### config.mk
export PLATFORM = ihp-sg13g2
export DESIGN_NAME = mem_access
export DESIGN_NICKNAME = d
export VERILOG_FILES = /design/src/rtl/mem_access.sv
export SDC_FILE = /design/constraint.sdc
export NUM_CORES = 1
export LEC_CHECK = 0
export ABC_AREA = 0
export BUFFER_PORTS_ARGS = -buffer_cell sg13g2_buf_2
export CORE_ASPECT_RATIO = 0.75
export CORE_MARGIN = 24
export CORE_UTILIZATION = 57
export CTS_CLUSTER_SIZE = 5
export DETAILED_ROUTE_END_ITERATION = 6
export HOLD_SLACK_MARGIN = 0.08
export PLACE_DENSITY = 0.87
export SYNTH_ARGS = -nofsm -noshare
export SYNTH_HDL_FRONTEND = slang
export SYNTH_SLANG_ARGS = --single-unit
### constraint.sdc
create_clock -name clk_i -period 1.96 [get_ports clk_i]
set_input_delay 0.294 -clock clk_i [delete_from_list [all_inputs] [get_ports clk_i]]
set_output_delay 0.294 -clock clk_i [all_outputs]
set_load 0.05 [all_outputs]
### src/rtl/mem_access.sv
`default_nettype none
// mem_access: memory-stage load/store unit with one outstanding bus transaction,
// store lane steering on issue and load extraction/extension on completion.
module mem_access #(
  parameter int XLEN        = 64,
  parameter int ALIGN_CHECK = 1
) (
  input  logic                clk_i,
  input  logic                rst_ni,
  input  logic                req_valid_i,
  input  logic                req_load_i,
  input  logic                req_store_i,
  input  logic [1:0]          req_size_i,
  input  logic                req_unsigned_i,
  input  logic [63:0]         req_addr_i,
  input  logic [XLEN-1:0]     req_wdata_i,
  input  logic                hold_i,
  input  logic                flush_i,
  output logic                stall_o,
  output logic                done_o,
  output logic                fault_o,
  output logic [XLEN-1:0]     rdata_o,
  output logic                dreq_valid_o,
  output logic [63:0]         dreq_addr_o,
  output logic [1:0]          dreq_size_o,
  output logic [XLEN/8-1:0]   dreq_strobe_o,
  output logic [XLEN-1:0]     dreq_data_o,
  input  logic                dresp_data_ok_i,
  input  logic [XLEN-1:0]     dresp_data_i
);

  localparam int NB = XLEN / 8;
  localparam int OW = $clog2(NB);

  typedef enum logic [1:0] {
    S_IDLE = 2'd0,
    S_BUSY = 2'd1,
    S_DONE = 2'd2
  } state_e;

  state_e            state_q;
  logic              drop_q;
  logic              drop_d;
  logic              load_q;
  logic              unsigned_q;
  logic [1:0]        size_q;
  logic [OW-1:0]     off_q;
  logic              dreq_valid_q;
  logic [63:0]       dreq_addr_q;
  logic [NB-1:0]     strobe_q;
  logic [XLEN-1:0]   wdata_q;
  logic              done_q;
  logic              fault_q;
  logic [XLEN-1:0]   rdata_q;

  logic              w_accept;
  logic [OW-1:0]     w_off;
  logic [NB-1:0]     w_mask;
  logic [2:0]        w_amask;
  logic              w_misalign;
  logic              w_bad_size;
  logic              w_fault;
  logic [NB-1:0]     w_strobe;
  logic [XLEN-1:0]   w_wdata_sh;
  logic [63:0]       w_resp_sh;
  logic [63:0]       w_ext;
  logic [XLEN-1:0]   w_rdata;

  assign w_accept = (state_q == S_IDLE) && req_valid_i && (req_load_i || req_store_i) && !flush_i;
  assign w_off    = req_addr_i[OW-1:0];

  always_comb begin
    w_mask  = '1;
    w_amask = 3'd7;
    case (req_size_i)
      2'd0: begin w_mask = NB'(1);  w_amask = 3'd0; end
      2'd1: begin w_mask = NB'(3);  w_amask = 3'd1; end
      2'd2: begin w_mask = NB'(15); w_amask = 3'd3; end
      default: begin w_mask = '1;   w_amask = 3'd7; end
    endcase
  end

  assign w_misalign = (ALIGN_CHECK != 0) && ((req_addr_i[2:0] & w_amask) != 3'd0);
  assign w_bad_size = (XLEN == 32) && (req_size_i == 2'd3);
  // Load and store together is an illegal encoding; report it as a fault too.
  assign w_fault    = w_misalign || w_bad_size || (req_load_i && req_store_i);

  assign w_strobe   = req_store_i ? (w_mask << w_off) : '0;
  assign w_wdata_sh = req_wdata_i << {w_off, 3'b000};

  always_comb begin
    w_resp_sh = 64'(dresp_data_i >> {off_q, 3'b000});
    w_ext     = w_resp_sh;
    case (size_q)
      2'd0: w_ext = unsigned_q ? {56'd0, w_resp_sh[7:0]}  : {{56{w_resp_sh[7]}},  w_resp_sh[7:0]};
      2'd1: w_ext = unsigned_q ? {48'd0, w_resp_sh[15:0]} : {{48{w_resp_sh[15]}}, w_resp_sh[15:0]};
      2'd2: w_ext = unsigned_q ? {32'd0, w_resp_sh[31:0]} : {{32{w_resp_sh[31]}}, w_resp_sh[31:0]};
      default: w_ext = w_resp_sh;
    endcase
  end

  assign w_rdata = load_q ? w_ext[XLEN-1:0] : '0;
  assign drop_d  = drop_q || flush_i;

  always_ff @(posedge clk_i or negedge rst_ni) begin
    if (!rst_ni) begin
      state_q      <= S_IDLE;
      drop_q       <= 1'b0;
      load_q       <= 1'b0;
      unsigned_q   <= 1'b0;
      size_q       <= 2'd0;
      off_q        <= '0;
      dreq_valid_q <= 1'b0;
      dreq_addr_q  <= '0;
      strobe_q     <= '0;
      wdata_q      <= '0;
      done_q       <= 1'b0;
      fault_q      <= 1'b0;
      rdata_q      <= '0;
    end else begin
      case (state_q)
        S_IDLE: begin
          if (w_accept) begin
            load_q     <= req_load_i;
            unsigned_q <= req_unsigned_i;
            size_q     <= req_size_i;
            off_q      <= w_off;
            drop_q     <= 1'b0;
            if (w_fault) begin
              state_q <= S_DONE;
              done_q  <= 1'b1;
              fault_q <= 1'b1;
              rdata_q <= '0;
            end else begin
              state_q      <= S_BUSY;
              dreq_valid_q <= 1'b1;
              dreq_addr_q  <= req_addr_i;
              strobe_q     <= w_strobe;
              wdata_q      <= w_wdata_sh;
            end
          end
        end
        S_BUSY: begin
          // The bus cannot abort, so a flush only marks the result to be dropped.
          if (dresp_data_ok_i) begin
            dreq_valid_q <= 1'b0;
            drop_q       <= 1'b0;
            if (drop_d) begin
              state_q <= S_IDLE;
            end else begin
              state_q <= S_DONE;
              done_q  <= 1'b1;
              fault_q <= 1'b0;
              rdata_q <= w_rdata;
            end
          end else begin
            drop_q <= drop_d;
          end
        end
        S_DONE: begin
          if (flush_i || !hold_i) begin
            state_q <= S_IDLE;
            done_q  <= 1'b0;
            fault_q <= 1'b0;
            rdata_q <= '0;
          end
        end
        default: state_q <= S_IDLE;
      endcase
    end
  end

  assign stall_o       = w_accept || (state_q == S_BUSY);
  assign done_o        = done_q;
  assign fault_o       = fault_q;
  assign rdata_o       = rdata_q;
  assign dreq_valid_o  = dreq_valid_q;
  assign dreq_addr_o   = dreq_addr_q;
  assign dreq_size_o   = size_q;
  assign dreq_strobe_o = strobe_q;
  assign dreq_data_o   = wdata_q;

endmodule
`default_nettype wire
---- Yosys cells after proc, flatten, opt, wreduce, memory -nomap -nowiden ----
Cells that the tools add are included.
storage, ports and cells
  register bits after elaboration ......... 213
  bits in latches ......................... 0
  bits in writable memories ............... 0
  ROM bits ................................ 0
  bits of input ports ..................... 203
  output and inout bits ................... 206
  logic and storage cells ................. 89
  memories kept ........................... 0
cells by class
  add/sub/neg operators ................... 0
  multiply operators ...................... 0
  div/mod/pow operators ................... 0
  $lt $le $gt $ge ......................... 0
  equality and inequality tests ........... 12
  shift operators ......................... 3
  mux-type cells .......................... 36
  bitwise operators ....................... 2
  reductions and logical operators ........ 23
operator list
  kind                                                                   count
  64-bit two-way mux                                                     9
  64-bit one-hot mux with 3 select lines                                 2
  64-bit by 6-bit left shift with 64-bit output                          1
  64-bit by 6-bit >> shifter with 64-bit output                          1
  8-bit one-hot mux with 3 select lines                                  1
  1-bit two-way mux                                                      12
  2-bit != test, second input constant                                   6
  2-bit two-way mux                                                      5
  3-bit one-hot mux with 3 select lines                                  1
  8-bit two-way mux                                                      1
  8-bit by 3-bit left shift with 8-bit output                            1
  2-bit by 1-bit equality test with 1-bit output, second input constant  3
  2-bit equality test, second input constant                             3
  2-bit zero test                                                        3
  1-bit one-hot mux with 3 select lines                                  2
  2-bit one-hot mux with 3 select lines                                  1
  3-bit AND reduction                                                    2
  6-bit AND reduction                                                    1
  3-bit nonzero test                                                     2
  1-bit logical OR                                                       5
  1-bit logical AND                                                      4
  1-bit one-hot mux with 2 select lines                                  2
  2-bit AND reduction                                                    2
  4-bit AND reduction                                                    1
  other kinds (4)                                                        5

---- Logic depth before layout (Yosys ltp) ----
Gate-level depths: netlist (run 1).
  depth in word-level cells ............... 8
  depth in mapped cells ................... 10
  depth with buffers taken out ............ 6

---- Worst setup path before layout (run 1) ----
OpenSTA, ideal clock, no wires.
  path kind ............................... input-to-reg
  start point ............................. input port req_addr_i[0]
  end point ............................... register rdata_q[59], in the netlist rdata_o[59]
  setup time .............................. 0.120 ns
  arrival ................................. 1.162 ns
  required time ........................... 1.840 ns
  path slack .............................. 0.678 ns
  stages .................................. 10
  buffers on the path ..................... 4
  path through ............................ buf_4 a21o_1 a221oi_1 o21ai_1 nand3_1 buf_4 buf_8 buf_8 a22oi_1 nand2_1
on the way
  word-level cells in the longest chain between the ends .. 5
ends and longest elaborated chain
  what                                  line  RTL
  from (decl)                           15    input logic [63:0] req_addr_i,
  3-bit bitwise AND                     83    assign w_misalign = (ALIGN_CHECK != 0) && ((req_addr_i[2:0] & w_amask) != 3'd0);
  3-bit nonzero test                    83
  1-bit logical OR                      86    assign w_fault = w_misalign || w_bad_size || (req_load_i && req_store_i);
  2-bit != test (no source line)        --
  6-bit AND reduction (no source line)  --
  to (signal assigned)                  154   rdata_q <= w_rdata;
  to (decl)                             54    logic [XLEN-1:0] rdata_q;
No other way between the ends.
A chain may end at the register's enable or synchronous reset.

---- Worst setup path after layout (run 1) ----
  start point ............................. register off_q[0]
  end point ............................... register rdata_q[44], in the netlist rdata_o[44]
on the way
  word-level cells in the longest chain between the ends .. 7
  elaborated cells on any way between the ends .. 9
  those cells by class .................... 1 x shift; 8 x mux
ends and longest elaborated chain
  what                                               line        RTL
  from (decl)                                        47          logic [OW-1:0] off_q;
  from (signal assigned)                             127         off_q <= w_off;
  64-bit by 6-bit >> shifter with 64-bit output (*)  92          w_resp_sh = 64'(dresp_data_i >> {off_q, 3'b000});
  64-bit two-way mux, on equally long branches       97, 95, 96
  64-bit one-hot mux with 3 select lines (*)         94          case (size_q)
  64-bit two-way mux (*)                             102         assign w_rdata = load_q ? w_ext[XLEN-1:0] : '0;
  64-bit two-way mux (*)                             148         if (drop_d) begin
  64-bit two-way mux (*)                             145         if (dresp_data_ok_i) begin
  64-bit one-hot mux with 3 select lines (*)         121         case (state_q)
Every way passes the cells marked *; elsewhere a longest branch is shown, timed or not. The select of a mux whose other input is x is not followed.

==> results.md, run 1 <==
- After synthesis, the netlist uses 27 different library cells.
- The startpoint identified for the worst hold timing path is req_size_i[0].
- In this run the remaining antenna-violating nets after routing total 0.
- STA puts the critical path data required time at 2.13 ns.
- The antenna diode count is 0.
- The largest net degree at the start of global routing is 9.
- The leakage dissipation is 0.801 µW.
- The die covers 0.0581 mm².
- The overall fraction of global-route tracks in use is 13.7%.
- The TritonCTS clock tree is built.
- The net count of the finished layout is 1852.
- The first global-routing pass estimated 89.4 mm of wire.
- In this run the register-to-register setup slack is 0.10 ns.
- The HPWL after detailed placement is 51.0 mm.
- The peak per-stage delay on the critical path is roughly 0.34 ns.
- The critical path is of the flop to flop type.
- The deepest level of the CTS H-tree is 3.
- The number of global-route vias before repair is 11200.
- The slew at the pin closest to its max-slew limit is 0.491 ns.
- Synthesis produced a netlist with a net count of around 1300.
- After layout, the minimum clock period comes to 1.86 ns.
- The total count of max-transition violations in the final report was 0.
- The final design area excluding fillers is 0.0274 mm².
- The worst hold path terminates at dreq_size_o[0].
- The worst hold path belongs to the class input pin to flop.
- The first routing iteration left 832 violations.
- After clock tree synthesis, the setup repair step added 0 buffers.
- The via count is 11100.
- At the end of routability-driven placement, the weighted congestion stood at 0.608.
- Of the cells placed in the final design, the portion with a size suffix greater than 1 is 29.8%.
- The floorplan has 43 rows.
- Clock-pin slew was measured on the worst setup and hold paths at 0.02 ns.
- The clock root buffer is buf_8.
- Summing all placed instances gives a cell area of 0.0250 mm².
- The number of buffers on the longest clock path is 3.
- The most frequent standard cell in the layout excluding fill and tap cells is buf_2.
- The overall routed net length is 63.2 mm.
- The maximum VDD drop is 0.0178 V.
- Clock tree synthesis inserted a total of 52 buffers.
- The final count of hold timing violations came to 0.
- Traced cell by cell, the critical path runs through buf_1 > inv_2 > mux4_1 > a22oi_1 > a21o_1 > buf_1 > nand2_1.
- The initial utilization of the core area, before any placement, comes to 58.5%.
- In this run the power density over the cells is 681 mW/mm².
- The initial antenna violation count is 0.
- The latest clock arrival within the worst-skew pair is 0.31 ns.
- Each instance of the synthesized netlist takes up on average approximately 19 µm².
- Input and output buffers added on the ports amount to just over 400.
- The core outline area is 0.0361 mm².
- The cell repeated most along the worst path is buf_1.
- The number of max-capacitance violations reported is 0.
- The number of cells on the worst reg-to-reg path is 7.
- The number of max-fanout violations in the final report came to 0.
- The worst setup path is launched from a flop.
- The per-cell via count in the routed design is 6.71.
- The width of the die is roughly 270 µm.
- After layout, the worst path uses 94.8% of the clock period.
- Hold is met by approximately 0.18 ns.
- The number of cells on the worst hold path is 3.
- The DRC violations left is 0.
- The worst endpoint data arrival time is 2.03 ns.
- The layout-stage area growth over the synthesis result is 29.6%.
- After technology mapping, the gate count stands at about 1100.
- The count of inserted tapcells is 0.
- Setup repair after global routing left no endpoint under its margin.
- In the layout the commonest cells are buf_2, mux2_1, dfrbpq_1.
- Among all stages on the critical path, the largest delay is contributed by dfrbpq_1.
- The number of buffers and inverters on the critical path is 3.
- The setup violation total in the final timing report is 0.
- The kind of capture point of the worst setup path is a flop.
- The maximum frequency from static timing analysis is 538 MHz.
- The relative slew slack is 80.4%.
- After clock tree synthesis, the flow added hold-fix buffers numbering 0.
- The share of the Yosys chip area taken by registers is 49.4%.
- Measured along the y axis, the die boundary spans around 210 µm.
- The final total negative setup slack is 0 ns.
- The global route total overflow is 0.
- After synthesis the netlist holds a flip-flop and latch count of 213.
- The fill cell total of the finished layout is 1416.
- The first detailed-routing pass took 5 iterations.
- The final standard cell utilization of the core is 75.9%.
- Before CTS, the worst setup slack after placement is 0.159 ns.
- The beginning of the worst register-to-register path is off_q[0].
- In this run the critical register-to-register path is captured at rdata_o[44].
- The number of top-level pins is 409.
- The worst path setup slack after routing is between 0.1 and 0.15 ns.
- The clock arrives with a little under 0.009 ns of skew.
- The synthesized netlist occupies a cell area of roughly 0.021 mm².
- Among cell families on the critical path, the largest total delay comes from buffers and inverters.
- The number of warnings printed during yosys synthesis is 1.
- The highest fanout seen on the critical path is 8.
- The flow ran to the end, and the final reports show no timing, DRC or antenna violations.
- The clock drives 213 sinks.
- The average wire length per cell after detail routing is 38.2 µm.
- The post-cts repair resize count is 0.
==> layer usage <==
layer   vias to the layer above  wire [µm]  track usage (%)  part of all wire, %
Metal1                     5235          -                -                    -
Metal2                     5340      32700             34.7                   52
Metal3                      496      27100             21.2                   43
Metal4                       17       3220            0.385                  5.1
Metal5                        -        194           0.0593                 0.31
==> cells in the mapped netlist <==
library cell	number	area share [%]
nand2b_1	15	0.64
inv_2	1	0.034
nand3_1	23	0.99
a21o_1	30	1.8
nand2_1	160	5.5
nor2_1	31	1.1
o21ai_1	90	3.9
buf_8	8	0.89
buf_4	38	2.6
or2_1	9	0.39
a221oi_1	8	0.55
nor2_2	3	0.15
inv_1	25	0.64
buf_2	22	0.94
mux4_1	12	2.2
a21oi_1	34	1.5
mux2_1	214	18
nor2b_1	8	0.34
nand3b_1	1	0.060
nor4_2	8	0.82
and2_1	18	0.77
buf_1	30	1.0
nand4_1	1	0.052
and3_1	3	0.18
a22oi_1	86	4.4
dfrbpq_1	213	49
nor3_1	21	0.90
==> worst register-to-register path, stage by stage (launching register included) <==
cell,delay (ns)
dfrbpq_1,0.34
buf_1,0.24
inv_2,0.14
mux4_1,0.24
a22oi_1,0.13
a21o_1,0.28
buf_1,0.24
nand2_1,0.10
==> worst max-delay path by stage <==
stage	from	end	cells after the start
2_1_floorplan	req_addr_i[0]	rdata_o[59]	10
3_3_place_gp	req_store_i	dreq_addr_o[16]	9
3_5_place_dp	req_store_i	dreq_addr_o[16]	9
4_1_cts	off_q[0]	rdata_o[44]	7
5_1_grt	off_q[0]	rdata_o[42]	7
6_report	off_q[0]	rdata_o[44]	7
==> registers in the layout, summed over array words and instances, names as in the netlist <==
register       flops
unsigned_q         1
fault_o            1
dreq_valid_o       1
off_q              3
state_q            2
dreq_strobe_o      8
drop_q             1
rdata_o           64
dreq_data_o       64
dreq_size_o        2
done_o             1
load_q             1
dreq_addr_o       64
==> cell families after synthesis <==
group	after synthesis	synth area share [%]
compound gates	248	12.1
buf+inv	124	6.15
flops	213	49.4
mux	226	20.5
simple gates	301	11.9
==> power breakdown <==
group | internal, µW | switching [µW]
combinational | 1890 | 3520
clock | 3870 | 1570
sequential | 7370 | 463
==> layout make-up <==
cell class                      count  area [µm²]  share of cell area (%)
Clock inverter                      1        7.26                  0.0265
Clock buffer                       57        2390                    8.72
Sequential cell                   213       10400                    38.1
Timing Repair Buffer              581        5020                    18.3
Inverter                           26         143                   0.523
Multi-Input combinational cell    775        9410                    34.3
==> stage by stage <==
step | total power (µW) | cells
after global placement | 13000 | 1595
after CTS | 18600 | 1653
after detailed placement | 13200 | 1595
after global routing | 19200 | 1653
final | 18700 | 1653
after floorplan | 11400 | 1112
No activity file was read; power rests on OpenSTA's default activity.
==> inputs of run 2 (changes only) <==
==> config.mk (replaced) <==
export PLATFORM = ihp-sg13g2
export DESIGN_NAME = mem_access
export DESIGN_NICKNAME = d
export VERILOG_FILES = /design/src/rtl/mem_access.sv
export SDC_FILE = /design/constraint.sdc
export NUM_CORES = 1
export LEC_CHECK = 0
export ABC_AREA = 1
export BUFFER_PORTS_ARGS = -buffer_cell sg13g2_buf_2
export CORE_ASPECT_RATIO = 0.75
export CORE_MARGIN = 24
export CORE_UTILIZATION = 58
export CTS_CLUSTER_SIZE = 5
export DETAILED_ROUTE_END_ITERATION = 6
export HOLD_SLACK_MARGIN = 0.08
export PLACE_DENSITY = 0.88
export SYNTH_ARGS = -nofsm -noshare
export SYNTH_HDL_FRONTEND = slang
export SYNTH_SLANG_ARGS = --single-unit
==> results.md, run 2 <==
- The leakage dissipation is 0.803 µW (+0.26%).
- The TritonCTS clock tree is built.
- The global-route wire length before repair is 103 mm (+15%).
- The required time of the worst setup path is 2.15 ns (+0.02 ns).
- The latest clock arrival within the worst-skew pair is 0.32 ns (about the same).
- The area of the die is 0.0596 mm² (+2.6%).
- The flow ran to the end, and the final reports show no timing, DRC or antenna violations.
- The total CTS buffers is 52 (unchanged).
- Following the worst setup path forward leads to its endpoint at rdata_o[2].
- The final-stage net count is 2261 (+22%).
- The remaining antenna violation count is 0 (unchanged).
- The per-cell via count in the routed design was 6.57 (-2.1%).
- The number of max-fanout violations in the final report is 0 (unchanged).
- The largest net degree at the start of global routing was 9 (unchanged).
- The critical path starts at off_q[0].
- The port buffer count came to 408 (unchanged).
- The maximum VDD drop came to 0.0166 V (-6.5%).
- The detailed-router iteration count before antenna repair is 5 (unchanged).
- The average wire length per cell after detail routing is 34.8 µm (-9.0%).
- Among all flip-flop cells after synthesis, the most frequent one is dfrbpq_1.
- The width of the die is 274 µm (+1.4%).
- The worst path setup slack after routing is 0.135 ns (+0.0322 ns).
- The number of cells on the worst hold path is 2 (-1).
- The number of placement rows is 44 (+2.3%).
- The instance area at placement is 0.0262 mm² (+4.8%).
- The die outline height is 218 µm (+1.3%).
- The number of hold buffers added after CTS is 0 (unchanged).
- The root buffer cell chosen for the clock tree is buf_8.
- The worst endpoint data arrival time is 2.02 ns (about the same).
- The worst clock skew is 0.00699 ns (-0.00188 ns).
- Compared with the post-synthesis result, the final layout area differs by 28.7%.
- In this run the most critical hold path is launched from req_addr_i[4].
- The areal power density over the cells came to 760 mW/mm² (+12%).
- The number of warnings printed during yosys synthesis is 1 (unchanged).
- The clock slew at the register clock pins of the worst setup and hold paths is 0.02 ns (about the same).
- The startpoint-to-endpoint class of the critical path is flop to flop.
- The count of inserted tapcells came to 0 (unchanged).
- The number of distinct library cell variants in the gate-level netlist after synthesis is 27 (unchanged).
- By area the synthesized netlist is led by dfrbpq_1, nand2_1, mux2_1.
- The post-synthesis instance area is 0.0222 mm² (+5.1%).
- The final count of hold timing violations is 0 (unchanged).
- The antenna diode count is 0 (unchanged).
- The post-layout minimum cycle time is 1.83 ns (-0.0322 ns).
- The post-synth net total was 1713 (+30%).
- The relative slew slack is 88.7% (+8.3 points).
- The largest area contributor in the netlist is dfrbpq_1.
- The final total negative setup slack is 0 ns (unchanged).
- The slew at the pin closest to its max-slew limit came to 0.283 ns (-0.208 ns).
- The final clock period utilization by the worst path came to 93.1% (-1.6 points).
- STA classifies the critical path startpoint as a flop.
- The proportion of synthesized chip area in sequential cells is 47.0% (-2.4 points).
- The top cell type's share of synthesized area is 47.0% (-2.4 points).
- The highest fanout seen on the critical path is 8 (unchanged).
- The share of post-route cells with drive strength above 1 came to 24.2% (-5.6 points).
- The half-perimeter wire length after placement is 55.0 mm (+7.7%).
- The global route total overflow is 0 (unchanged).
- In this run the worst hold path is classified as input pin to flop.
- The final weighted congestion in routability-driven placement is 0.648 (+6.6%).
- The via count is 13500 (+22%).
- The average cell area after synthesis came to 14.7 µm² (-23%).
- The initial antenna violation count is 0 (unchanged).
- The setup slack of the most critical reg-to-reg path is 0.13 ns (+0.03 ns).
- The post-cts repair resize count is 0 (unchanged).
- The number of post-CTS setup repair buffers is 0 (unchanged).
- The instance count of the mapped netlist came to 1510 (+36%).
- The placement-stage worst setup slack is 0.247 ns (+0.0879 ns).
- The DRC violation total after the first TritonRoute iteration was 1221 (+47%).
- The smallest hold slack is 0.177 ns (+0.00119 ns).
- The number of buffers on the longest clock path is 3 (unchanged).
- The worst flop-to-flop path endpoint is rdata_o[2].
- The final design area excluding fillers was 0.0286 mm² (+4.4%).
- The library cells used most frequently in the layout, excluding fill and tap cells, are buf_2, nand2_1, dfrbpq_1.
- The kind of capture point of the worst setup path is a flop.
- The library cell used most frequently in the layout, excluding fill and tap cells, is buf_2.
- The number of clock sinks is 213 (unchanged).
- Among all cell types in the netlist, the one instantiated most often is nand2_1.
- Setup repair after global routing left no endpoint under its margin.
- The number of cells on the worst reg-to-reg path came to 10 (+3).
- The overall fraction of global-route tracks in use was 15.1% (+1.4 points).
- The core outline area came to 0.0375 mm² (+3.9%).
- The starting utilization of the core area is 59.2% (+0.70 points).
- The total count of max-transition violations in the final report is 0 (unchanged).
- After synthesis, the most frequently instantiated cells are nand2_1, dfrbpq_1, o21ai_1.
- The DRC violations left was 0 (unchanged).
- The setup violation total in the final timing report is 0 (unchanged).
- The deepest level of the CTS H-tree is 3 (unchanged).
- The number of global-route vias before repair was 13100 (+17%).
- The worst register-to-register path begins at off_q[0].
- The number of top-level pins is 409 (unchanged).
- The synthesis-stage register bit count came to 213 (unchanged).
- The number of max-capacitance violations reported came to 0 (unchanged).
- The maximum frequency from static timing analysis came to 548 MHz (+1.8%).
- The overall routed net length is 71.8 mm (+14%).
-- run 2: cell count changes after synthesis, sizes merged, moves of 14 or more --
cell / before / now
a21oi: 34 / 104
o21ai: 90 / 178
nor2: 34 / 101
nor3: 21 / 43
inv: 26 / 90
mux2: 214 / 97
nand3: 23 / 86
a22oi: 86 / 8
nand2: 160 / 387
buf: 98 / 118
nand2b: 15 / 50
a21o: 30 / 16
-- run 2: cell families (layout without fill, tap and decap cells) --
group                  Yosys count  after routing  synth area share (%)
AO/OA/AOI/OAI                  310            310                  13.1
multiplexers                    97             97                  7.92
flip-flops                     213            213                  47.0
AND/OR/NAND/NOR                682            682                  24.1
buffers and inverters          208            760                  7.96
-- run 2: final cells by class --
cell class / instances / area [µm²]
inverters: 90 / 506
clock inverters: 1 / 7.26
repair buffers: 612 / 5250
multi-input cells: 1089 / 10000
fillers: 1532 / 8910
clock buffers: 57 / 2390
flip-flops and latches: 213 / 10400
-- run 2: power breakdown --
| group | internal, µW | switching (µW) |
|---|---|---|
| sequential | 7790 | 628 |
| clock | 3870 | 1640 |
| combinational | 2400 | 5430 |
| total | 14100 | 7700 |
-- run 2: worst max-delay path, cell delays in order, from the launching register on --
cell and delay, ns:
dfrbpq_1 0.25, buf_1 0.21, buf_1 0.21, buf_1 0.23, buf_1 0.21, nand2_1 0.09, nand3_1 0.06, nand3_1 0.19
o21ai_1 0.12, nand2_1 0.09, nand2_1 0.04
-- run 2: per-layer routing --
layer | up-vias | GRT usage (%) | wire (µm)
Metal3 | 829 | 23.0 | 30600
Metal2 | 6430 | 37.8 | 35100
Metal4 | 21 | 1.21 | 5900
Metal5 | - | 0.125 | 220
Metal1 | 6259 | - | -
-- run 2: metrics by stage --
step | std cells | total power [µW] | util (%)
2_1_floorplan | 1510 | 13500 | -
6_report | 2062 | 21800 | 76.2
3_3_place_gp | 2004 | 15700 | 69.9
3_5_place_dp | 2004 | 15900 | 69.9
5_1_grt | 2062 | 22400 | 76.2
4_1_cts | 2062 | 21600 | 76.2
-- run 2: how the worst min path moves through the flow --
stage               slack (ns)              end
global placement          0.28  dreq_data_o[31]
CTS                       0.14  dreq_addr_o[48]
global route              0.13  dreq_addr_o[31]
floorplan                 0.28           drop_q
detailed placement        0.28  dreq_data_o[31]
finish                    0.18   dreq_addr_o[4]
